File: src/rtl/wallace_mul_arb.sv
// Two-client round-robin front end sharing one registered 16x16 Wallace multiplier.
// Two-stage pipe (operands, then product); a stalled response holds the whole pipe.

module wallace_mul (
  input  logic        clk,
  input  logic        rst_n,
  input  logic        en_i,
  input  logic [15:0] a_i,
  input  logic [15:0] b_i,
  output logic [31:0] p_o
);

  logic [31:0] p_q;

  // Word-level carry-save reduction: every 3 rows become sum + shifted majority,
  // 16 rows collapse to 2 in six levels, then one final carry-propagate add.
  function automatic logic [31:0] wallace(input logic [15:0] a, input logic [15:0] b);
    logic [31:0] r [16];
    logic [31:0] t [16];
    int n;
    int m;
    int j;
    for (int i = 0; i < 16; i++) begin
      r[i] = b[i] ? ({16'b0, a} << i) : 32'b0;
    end
    n = 16;
    for (int lvl = 0; lvl < 6; lvl++) begin
      m = 0;
      for (int i = 0; i < 16; i++) t[i] = 32'b0;
      for (int g = 0; g < 5; g++) begin
        j = 3 * g;
        if (j + 2 < n) begin
          t[m[3:0]]       = r[j[3:0]] ^ r[j[3:0] + 4'd1] ^ r[j[3:0] + 4'd2];
          t[m[3:0] + 4'd1] = ((r[j[3:0]] & r[j[3:0] + 4'd1]) |
                              (r[j[3:0]] & r[j[3:0] + 4'd2]) |
                              (r[j[3:0] + 4'd1] & r[j[3:0] + 4'd2])) << 1;
          m = m + 2;
        end
      end
      for (int i = 0; i < 16; i++) begin
        if (i >= n - (n % 3) && i < n) begin
          t[m[3:0]] = r[i];
          m = m + 1;
        end
      end
      r = t;
      n = m;
    end
    return r[0] + r[1];
  endfunction

  always_ff @(posedge clk or negedge rst_n) begin
    if (!rst_n) begin
      p_q <= 32'b0;
    end else if (en_i) begin
      p_q <= wallace(a_i, b_i);
    end
  end

  assign p_o = p_q;

endmodule

module wallace_mul_arb #(
  parameter logic PRIO_INIT = 1'b0,
  parameter int   CNT_W     = 16
) (
  input  logic             clk,
  input  logic             rst_n,
  input  logic             req0_valid,
  output logic             req0_ready,
  input  logic [15:0]      req0_a,
  input  logic [15:0]      req0_b,
  input  logic             req1_valid,
  output logic             req1_ready,
  input  logic [15:0]      req1_a,
  input  logic [15:0]      req1_b,
  output logic             rsp0_valid,
  input  logic             rsp0_ready,
  output logic [31:0]      rsp0_q,
  output logic             rsp1_valid,
  input  logic             rsp1_ready,
  output logic [31:0]      rsp1_q,
  output logic             busy,
  output logic [CNT_W-1:0] done_cnt0,
  output logic [CNT_W-1:0] done_cnt1
);

  logic             s1_valid_q, s1_valid_d;
  logic [15:0]      s1_a_q, s1_a_d;
  logic [15:0]      s1_b_q, s1_b_d;
  logic             s1_id_q, s1_id_d;
  logic             s2_valid_q, s2_valid_d;
  logic             s2_id_q, s2_id_d;
  logic             prio_q, prio_d;
  logic [CNT_W-1:0] cnt0_q, cnt0_d;
  logic [CNT_W-1:0] cnt1_q, cnt1_d;
  logic [31:0]      s2_q;

  logic rsp_fire, move, s1_free, winner, accept;

  always_comb begin
    rsp_fire   = s2_valid_q && (s2_id_q ? rsp1_ready : rsp0_ready);
    move       = s1_valid_q && (!s2_valid_q || rsp_fire);
    s1_free    = !s1_valid_q || move;
    // A lone requester wins outright; the pointer only breaks ties.
    winner     = (req0_valid && req1_valid) ? prio_q : req1_valid;
    accept     = s1_free && (req0_valid || req1_valid);
    req0_ready = accept && !winner;
    req1_ready = accept && winner;

    s1_valid_d = s1_valid_q;
    s1_a_d     = s1_a_q;
    s1_b_d     = s1_b_q;
    s1_id_d    = s1_id_q;
    s2_valid_d = s2_valid_q;
    s2_id_d    = s2_id_q;
    prio_d     = prio_q;
    cnt0_d     = cnt0_q;
    cnt1_d     = cnt1_q;

    if (move) begin
      s1_valid_d = 1'b0;
      s2_valid_d = 1'b1;
      s2_id_d    = s1_id_q;
    end else if (rsp_fire) begin
      s2_valid_d = 1'b0;
    end
    if (accept) begin
      s1_valid_d = 1'b1;
      s1_a_d     = winner ? req1_a : req0_a;
      s1_b_d     = winner ? req1_b : req0_b;
      s1_id_d    = winner;
      prio_d     = !winner;
    end
    if (rsp_fire && !s2_id_q) cnt0_d = cnt0_q + CNT_W'(1);
    if (rsp_fire &&  s2_id_q) cnt1_d = cnt1_q + CNT_W'(1);
  end

  always_ff @(posedge clk or negedge rst_n) begin
    if (!rst_n) begin
      s1_valid_q <= 1'b0;
      s1_a_q     <= 16'b0;
      s1_b_q     <= 16'b0;
      s1_id_q    <= 1'b0;
      s2_valid_q <= 1'b0;
      s2_id_q    <= 1'b0;
      prio_q     <= PRIO_INIT;
      cnt0_q     <= '0;
      cnt1_q     <= '0;
    end else begin
      s1_valid_q <= s1_valid_d;
      s1_a_q     <= s1_a_d;
      s1_b_q     <= s1_b_d;
      s1_id_q    <= s1_id_d;
      s2_valid_q <= s2_valid_d;
      s2_id_q    <= s2_id_d;
      prio_q     <= prio_d;
      cnt0_q     <= cnt0_d;
      cnt1_q     <= cnt1_d;
    end
  end

  wallace_mul u_mul (
    .clk   (clk),
    .rst_n (rst_n),
    .en_i  (move),
    .a_i   (s1_a_q),
    .b_i   (s1_b_q),
    .p_o   (s2_q)
  );

  assign rsp0_valid = s2_valid_q && !s2_id_q;
  assign rsp1_valid = s2_valid_q && s2_id_q;
  assign rsp0_q     = s2_q;
  assign rsp1_q     = s2_q;
  assign busy       = s1_valid_q || s2_valid_q;
  assign done_cnt0  = cnt0_q;
  assign done_cnt1  = cnt1_q;

endmodule

File: config.mk
export PLATFORM = asap7
export DESIGN_NAME = wallace_mul_arb
export DESIGN_NICKNAME = d
export VERILOG_FILES = /design/src/rtl/wallace_mul_arb.sv
export SDC_FILE = /design/constraint.sdc
export NUM_CORES = 1
export LEC_CHECK = 0
export CORE_UTILIZATION = 65
export CORNER = TC
export CTS_CLUSTER_DIAMETER = 10
export DETAILED_ROUTE_END_ITERATION = 10
export DONT_BUFFER_PORTS = 1
export PLACE_DENSITY = 0.84
export SYNTH_ARGS = -nofsm -noshare
export SYNTH_HDL_FRONTEND = slang
export SYNTH_SLANG_ARGS = --single-unit
File: constraint.sdc
# times in ps, capacitances in fF
create_clock -name clk -period 2270 [get_ports clk]
set_input_delay 0 -clock clk [delete_from_list [all_inputs] [get_ports clk]]
set_output_delay 0 -clock clk [all_outputs]
set_load 2 [all_outputs]
==> impl_metrics.json, run 1 <==
{
  "yosys.cell_types.count": 36,
  "postCtsHoldBufs": 215,
  "rows": 61,
  "synth.area.top_cells": "FAx1, DFFASRHQNx1, NOR2x1, INVx1, XNOR2x2",
  "end_kind": "register",
  "cts_buffer_depth": 2,
  "cts-htree-levels": 3,
  "critPathMaxFanout": 22,
  "worst_slew_pin_slew_ps": 239,
  "grt_usage": 0.151,
  "syn_inst": 1462,
  "route.vias.total": 13100,
  "hold_violations": 0,
  "cp_cell_sequence": "NOR2x1 -> FAx1 -> FAx1 -> FAx1 -> INVx1 -> FAx1 -> FAx1 -> INVx1 -> FAx1 -> XNOR2x2 -> AND2x2 -> AOI221x1 -> MAJx2 -> OA21x2 -> OA21x2 -> OAI21x1 -> XOR2x2 -> OA21x2",
  "wl_per_cell_um": 2.33,
  "grt_max_degree": 102,
  "crit_slowest_cell": "DFFASRHQNx1",
  "cts.sinks": 101,
  "port_buffers": 0,
  "hold_class": "input port to register",
  "slew_viol_final": 0,
  "dr_wl_m3_um": 2060,
  "dp_hpwl_um": 2680,
  "fin_setup_tns_ps": 0,
  "cts_tree": "done",
  "final-setup-viol-count": 0,
  "drcViolationCount": 0,
  "placed_cell_area_sq_um": 180,
  "status": "finished clean",
  "crit_type": "register to register",
  "clkLatencyLatePin_ps": 75,
  "highest_layer": "M6",
  "cts_setup_buffers": 0,
  "numCtsBuffers": 9,
  "final_cell_area_sq_um": 199,
  "period_minus_slack_ps": 961,
  "syn2layout_area_growth_pct": 10.0,
  "ys_warn_count": 1,
  "gp_congestion": 0.598,
  "finalWirelength_um": 4180,
  "max-cap-violations": 0,
  "synth_top_area_frac": 0.212,
  "period_share": 0.423,
  "rsz0062_at_grt": "no",
  "crit_arrival_ps": 1015,
  "cpMostUsedCell": "FAx1",
  "die_x_um": 18.7,
  "drtIter0Drc": 380,
  "num-nets-final": 1930,
  "synth.cell_area_sq_um": 181,
  "die_h_um": 18.7,
  "fillers": 1168,
  "overflow": 0,
  "grt_pass1_wl_um": 6720,
  "slowest_delay_ps": 140,
  "synth_seq_cells": 101,
  "yosysSeqAreaShare": 0.212,
  "drt-m2-wl_um": 1170,
  "synth_area_leader_cell": "FAx1",
  "maxSlewHeadroom": 0.252,
  "grt_pass1_vias": 12800,
  "max_freq_mhz": 1040,
  "finClkSkew_ps": 9.13,
  "die-area_sq_um": 349,
  "vias_per_cell": 7.29,
  "clkTransAtPathRegs_ps": 38,
  "core_sq_um": 274,
  "syn_avg_cell_area_sq_um": 0.124,
  "diodes": 0,
  "required_ps": 2324,
  "clockRootBuffer": "BUFx4",
  "dr.pass1.iters": 4,
  "setup.worst_path.start_class": "register",
  "m4WireLength_um": 726,
  "io_pins": 171,
  "start_util": 0.660,
  "drive_above_1_share": 0.364,
  "drtAntennaViolNets": 0
}
## cell usage in the layout (no fill, tap or decap), types with 7 or more instances in the layout
cell         count
OR3x1           29
FAx1           188
AO21x1          48
AO222x2         22
DFFASRHQNx1    101
OA21x2          36
OAI21x1         20
AND3x1          17
OA211x2         19
XOR2x2          46
OR4x1           20
MAJx2           25
NOR2x1         179
OR2x2          105
AND2x2          54
TIEHIx1        101
INVx1          280
AOI21x1          8
NAND2x1         45
AND4x1           7
BUFx2          214
BUFx4            9
XNOR2x2         68
## routing by layer
metal,track usage,vias up
M1,-,4354
M2,0.331,7100
M3,0.309,1445
M4,0.0569,206
M5,0.0476,4
M6,0.000713,0
M7,0,-
## cell type report
type,instances,area [sq um],area share
Tie cell,101,4.42,0.0222
Timing Repair Buffer,217,16.0,0.0806
Tap cell,122,3.56,0.0179
Sequential cell,101,38.3,0.193
Inverter,280,12.2,0.0616
Clock inverter,7,1.88,0.00946
Multi-Input combinational cell,962,122,0.611
Clock buffer,9,0.919,0.00462
## synth_stat cells
cell and n:
AO32x1 2, XOR2x2 46, AND3x1 17, MAJx2 25
BUFx6f 1, OA21x2 36, XNOR2x2 68, AO221x1 1
AOI21x1 8, OA211x2 19, FAx1 188, NOR3x1 1
AND2x2 54, AO31x2 1, OR5x1 1, OAI22x1 3
OA22x2 1, INVx1 280, NAND2x1 45, OR2x2 105
AOI22x1 3, OR4x1 20, AOI221x1 3, NOR2x1 179
AO21x1 48, TIEHIx1 1, NAND3x1 3, AND4x1 7
XNOR2x1 2, AO22x1 3, AO222x2 22, OAI21x1 20
AOI211x1 2, BUFx2 117, DFFASRHQNx1 101, OR3x1 29
## worst max-delay path, delay by kind of cell (launching register included)
kind / cells / cell delay, ps
buffers and inverters: 2 / 43
xor gates and xnor gates: 2 / 91
adders and majority gates: 7 / 490
DFF: 1 / 140
and+or+nand+nor: 2 / 73
AOI/OAI and AO/OA: 5 / 101
## final timing paths
check	startpoint	end	slack [ps]	depth (start not counted)
max	s1_a_q[14]$_DFFE_PN0P_	u_mul.p_o[29]$_DFFE_PN0P_	1309	18
min	req0_b[13]	s1_b_q[13]$_DFFE_PN0P_	5	5
max reg2reg	s1_a_q[14]$_DFFE_PN0P_	u_mul.p_o[29]$_DFFE_PN0P_	1309	18
min reg2reg	u_mul.p_o[0]$_DFFE_PN0P_	u_mul.p_o[0]$_DFFE_PN0P_	55	1
max in group asynchronous	rst_n	u_mul.p_o[24]$_DFFE_PN0P_	2164	6
min in group asynchronous	rst_n	done_cnt0[15]$_DFFE_PN0P_	12	6
## stage by stage
step / setup slack (ps) / util / instances / hold WS, ps
after floorplan: 1403 / - / 1562 / -21.2
after global placement: 1335 / 0.658 / 1567 / -19.6
after detailed placement: 1312 / 0.658 / 1567 / -19.2
after CTS: 1307 / 0.726 / 1798 / 0.168
after global routing: 1267 / 0.726 / 1799 / 0.0379
final: 1309 / 0.726 / 1799 / 4.53
## cell families (layout without fill, tap and decap cells)
kind of cell / Yosys count / in the layout / share of synthesized area
compound gates: 172 / 172 / 0.112
buf+inv: 398 / 513 / 0.116
simple gates: 461 / 461 / 0.227
xor+xnor: 116 / 116 / 0.103
other cells: 1 / 101 / 0.000242
fa+ha+maj: 213 / 213 / 0.230
flops: 101 / 101 / 0.212
## state kept, by name (all words and copies together), names as in the netlist, 16 cells and up
name / cells
done_cnt0: 16
done_cnt1: 16
s1_a_q: 16
s1_b_q: 16
u_mul.p_o: 32
Power of run 1 is left out: the tool's default activity adds up to more than one toggle a clock period on the data nets, which glitch-free logic cannot reach.
==> run 2, diff against run 1 <==
Settings changed: ABC_AREA set to 1.
Clock period 2270 ps to 951 ps, I/O delays scaled along.
==> impl_metrics.json, run 2 <==
{
  "max_freq_mhz": 1110,
  "drcViolationCount": 0,
  "setup_slack_ps": 47.7,
  "largest_register_ff_count": 32,
  "slowest_delay_ps": 109,
  "synthArstFlopShare": 1.00,
  "finClkSkew_ps": 9.13,
  "syn_avg_cell_area_sq_um": 0.120,
  "die-area_sq_um": 361,
  "critPathMaxFanout": 10,
  "crit_type": "register to register",
  "synth.cell_area_sq_um": 188,
  "num-nets-final": 2110,
  "synth.area.top_cells": "FAx1, DFFASRHQNx1, NOR2x1, XOR2x2, INVx1",
  "synthFlopType": "DFFASRHQNx1",
  "core_sq_um": 284,
  "dr.pass1.iters": 6,
  "vias_per_cell": 7.06,
  "crit_arrival_ps": 958,
  "violations": "negative hold slack",
  "ys_warn_count": 1,
  "dp_hpwl_um": 3130,
  "hold_violations": 7,
  "die_h_um": 19.0,
  "crit_start": "s1_a_q[13]$_DFFE_PN0P_",
  "post-synth-top-count-cell": "INVx1",
  "drtAntennaViolNets": 0,
  "route.vias.total": 14000,
  "grt_usage": 0.149,
  "cts_buffer_depth": 2,
  "synth_seq_cells": 101,
  "grt_pass1_vias": 13500,
  "pre_cts_ws_ps": 36.1,
  "final-setup-viol-count": 0,
  "synth_area_leader_cell": "FAx1",
  "r2r_start": "s1_a_q[13]$_DFFE_PN0P_",
  "clkLatencyLatePin_ps": 73,
  "yosys.cell_types.count": 35,
  "wl_per_cell_um": 2.20,
  "synth_top_area_frac": 0.204,
  "gp_congestion": 0.627,
  "die_x_um": 19.0,
  "cts-htree-levels": 3,
  "clkTransAtPathRegs_ps": 35,
  "final_cell_mix": "INVx1, NOR2x1, BUFx2, FAx1, NAND2x1",
  "grt_pass1_wl_um": 6920,
  "syn_inst": 1565,
  "slew_viol_final": 0,
  "cts.sinks": 101,
  "clockRootBuffer": "BUFx4",
  "drive_above_1_share": 0.267,
  "synth_common_cells": "INVx1, NOR2x1, FAx1",
  "crit_slowest_cell": "DFFASRHQNx1",
  "syn2layout_area_growth_pct": 12.7,
  "required_ps": 1006,
  "period_minus_slack_ps": 903,
  "rows": 62,
  "hold_class": "input port to asynchronous set/reset pin",
  "finalWirelength_um": 4370,
  "end_kind": "register",
  "period_share": 0.950,
  "port_buffers": 0,
  "layout_commonest_cell": "INVx1",
  "setup.worst_path.start_class": "register",
  "worst_slew_pin_slew_ps": 225,
  "start_util": 0.661,
  "fin_setup_tns_ps": 0,
  "overflow": 0,
  "cp_cell_sequence": "INVx2 -> NAND2x1 -> FAx1 -> FAx1 -> OR3x1 -> NAND2x1 -> FAx1 -> INVx1 -> FAx1 -> FAx1 -> XOR2x2 -> AND2x2 -> AND2x2 -> NAND2x1 -> INVx1 -> NAND2x1 -> NAND2x1 -> AO21x1 -> XOR2x2 -> AO21x1",
  "max-cap-violations": 0,
  "rsz0062_at_grt": "no",
  "grt_max_degree": 102,
  "cts_tree": "done",
  "maxSlewHeadroom": 0.296,
  "diodes": 0,
  "timing.hold.ws_ps": -8.47,
  "final_util": 0.746,
  "numCtsBuffers": 9,
  "drtIter0Drc": 370,
  "yosysSeqAreaShare": 0.204,
  "io_pins": 171,
  "status": "finished, violations left"
}
==> run 2: critical path: cells and delay by family (launching register included) <==
family,cells,cell delay (ps)
buf+inv,3,87
fa+ha+maj,5,366
flops,1,109
xor+xnor,2,77
simple gates,8,197
compound gates,2,46
==> run 2: path summary, 6_finish.rpt <==
kind,slack [ps],cells after the start,end
setup reg to reg,48,20,u_mul.p_o[26]$_DFFE_PN0P_
max in group asynchronous,877,5,u_mul.p_o[11]$_DFFE_PN0P_
min in group clk,5,5,s1_valid_q$_DFFE_PN0P_
hold / removal,-8,5,s1_a_q[12]$_DFFE_PN0P_
setup / recovery,48,20,u_mul.p_o[26]$_DFFE_PN0P_
hold reg to reg,54,1,u_mul.p_o[8]$_DFFE_PN0P_
==> run 2: cell type report <==
cell class / instances / area (sq um)
clock inverter: 7 / 1.57
tie: 101 / 4.42
clock buffer: 9 / 0.919
multi-input combinational: 1050 / 129
tap: 124 / 3.62
inverter: 327 / 14.4
timing repair buffer: 262 / 19.9
fill: 1202 / 72.2
sequential: 101 / 38.3
==> run 2: repair_timing <==
| action | in CTS | in global routing |
|---|---|---|
| hold buffers | 223 | 0 |
| setup buffers | 0 | 3 |
| setup endpoints to repair | 0 | 2 |
| hold endpoints to repair | 153 | 0 |
==> run 2: metal layers <==
metal	part of all wire	wire length [um]	vias to the layer above	track usage
M1	-	-	4705	-
M2	0.26	1130	7538	0.309
M3	0.52	2280	1541	0.324
M4	0.17	754	202	0.0540
M5	0.045	195	6	0.0400
M6	0.00092	4	0	0
M7	0	0	-	0
==> run 2: cells by family (layout without fill, tap and decap cells) <==
family,count (synthesis),in the layout,share of synthesized area
other,1,101,0.000233
adders and majority gates,188,188,0.204
AOI/OAI and AO/OA,220,220,0.122
buffers and inverters,413,605,0.111
DFF,101,101,0.204
and+or+nand+nor,520,520,0.254
xor gates and xnor gates,122,122,0.104
==> run 2: stage by stage <==
stage | cell area (sq um) | instances
3_5_place_dp | 192 | 1739
2_1_floorplan | 192 | 1665
4_1_cts | 211 | 1978
5_1_grt | 212 | 1981
6_report | 212 | 1981
3_3_place_gp | 192 | 1739
Power of run 2 is left out for the same reason.
==> run 3, diff against run 2 <==
Clock period 951 ps to 946 ps, I/O delays scaled along.
==> impl_metrics.json, run 3 (same netlist as run 2, synthesis figures left out) <==
{
  "status": "finished clean",
  "max-cap-violations": 0,
  "maxSlewHeadroom": 0.0968,
  "crit_arrival_ps": 944,
  "setup.worst_path.start_class": "register",
  "crit_type": "register to register",
  "max_freq_mhz": 1120,
  "grt_pass1_vias": 13700,
  "grt_usage": 0.150,
  "hold_class": "input port to register",
  "hold_depth": 5,
  "period_minus_slack_ps": 891,
  "cts-htree-levels": 3,
  "die-area_sq_um": 361,
  "critPathMaxFanout": 11,
  "drcViolationCount": 0,
  "io_pins": 171,
  "vias_per_cell": 7.05,
  "drtIter0Drc": 440,
  "top_usage_layer": "M3",
  "finClkSkew_ps": 7.52,
  "drive_above_1_share": 0.269,
  "fin_setup_tns_ps": 0,
  "start_util": 0.661,
  "hp-start": "req0_valid",
  "required_ps": 999,
  "end_kind": "register",
  "die_x_um": 19.0,
  "fin_cells": 1987,
  "use_m2": 0.320,
  "r2r_start": "s1_a_q[9]$_DFFE_PN0P_",
  "grt_use_m3": 0.324,
  "route.vias.total": 14000,
  "grt_max_degree": 102,
  "port_buffers": 0,
  "hold_violations": 0,
  "die_h_um": 19.0,
  "wl_per_cell_um": 2.20,
  "rsz0062_at_grt": "no",
  "clkLatencyLatePin_ps": 73,
  "cts_buffer_depth": 2,
  "diodes": 0,
  "num-nets-final": 2116,
  "dp_cells": 1743,
  "clockRootBuffer": "BUFx4",
  "dr.pass1.iters": 5,
  "rrSetupSlack_ps": 55,
  "final-setup-viol-count": 0,
  "use_m4": 0.0432,
  "worst_slew_pin_slew_ps": 289,
  "core_sq_um": 284,
  "largest_register_ff_count": 32,
  "overflow": 0,
  "worst_r2r_endpoint": "u_mul.p_o[26]$_DFFE_PN0P_",
  "numCtsBuffers": 9,
  "final_cell_mix": "INVx1, NOR2x1, BUFx2, FAx1, NAND2x1",
  "syn2layout_area_growth_pct": 13.1,
  "finalWirelength_um": 4380,
  "drtAntennaViolNets": 0,
  "slew_viol_final": 0,
  "cts.sinks": 101,
  "grt_pass1_wl_um": 6980,
  "min_to": "s1_valid_q$_DFFE_PN0P_",
  "layout_commonest_cell": "INVx1",
  "period_share": 0.942,
  "rr_worst_depth": 20,
  "cts_tree": "done",
  "dp_hpwl_um": 3120,
  "rows": 62,
  "gp_congestion": 0.643,
  "clkTransAtPathRegs_ps": 36
}
-- run 3: cell types whose count changed in the layout (fill, tap and decap cells not counted), sizes merged --
cell  before  now
INV      330  329
BUF      271  278
-- run 3: cell type report --
type,instances,area [sq um]
Multi-Input combinational cell,1050,129
Tap cell,124,3.62
Clock buffer,10,1.12
Sequential cell,101,38.3
Inverter,327,14.4
Tie cell,101,4.42
Fill cell,1207,71.5
Clock inverter,6,1.52
Timing Repair Buffer,268,20.4
-- run 3: what timing repair did --
action | CTS | global route
setup buffers | 0 | 3
endpoints found under the hold margin | 153 | 6
setup endpoints to repair | 0 | 3
hold buffers | 224 | 1
-- run 3: per-layer routing --
metal	up-vias	wire, um
M3	1496	2260
M1	4720	-
M4	212	708
M5	4	228
M2	7581	1180
M6	0	4
M7	-	0
-- run 3: per-stage QoR --
step                instance area (sq um)  hold slack [ps]  setup slack (ps)   util
floorplan                             192            -21.2              79.8      -
global placement                      193            -11.9              54.2  0.679
detailed placement                    193            -12.6              32.8  0.679
CTS                                   212             1.76              26.5  0.747
global route                          212             4.57              14.8  0.748
finish                                212             6.81              55.3  0.748
-- run 3: how the worst max path moves through the flow --
stage | startpoint | end | cells after the start
after floorplan | s1_a_q[5]$_DFFE_PN0P_ | u_mul.p_o[26]$_DFFE_PN0P_ | 21
final | s1_a_q[9]$_DFFE_PN0P_ | u_mul.p_o[26]$_DFFE_PN0P_ | 20
after detailed placement | s1_b_q[1]$_DFFE_PN0P_ | u_mul.p_o[30]$_DFFE_PN0P_ | 24
after CTS | s1_b_q[1]$_DFFE_PN0P_ | u_mul.p_o[26]$_DFFE_PN0P_ | 22
after global placement | s1_b_q[1]$_DFFE_PN0P_ | u_mul.p_o[26]$_DFFE_PN0P_ | 22
after global routing | s1_b_q[7]$_DFFE_PN0P_ | u_mul.p_o[30]$_DFFE_PN0P_ | 24
-- run 3: critical path, cell delays in order, from the launching register on --
cell,delay [ps]
DFFASRHQNx1,118
INVx1,45
NAND2x1,31
FAx1,64
FAx1,64
INVx1,20
FAx1,60
FAx1,61
INVx1,25
FAx1,67
FAx1,81
XOR2x2,45
AND2x2,27
AND2x2,24
NAND2x1,13
INVx1,10
NAND2x1,14
NAND2x1,21
AO21x1,29
XOR2x2,32
AO21x1,17
Power of run 3 is left out for the same reason.
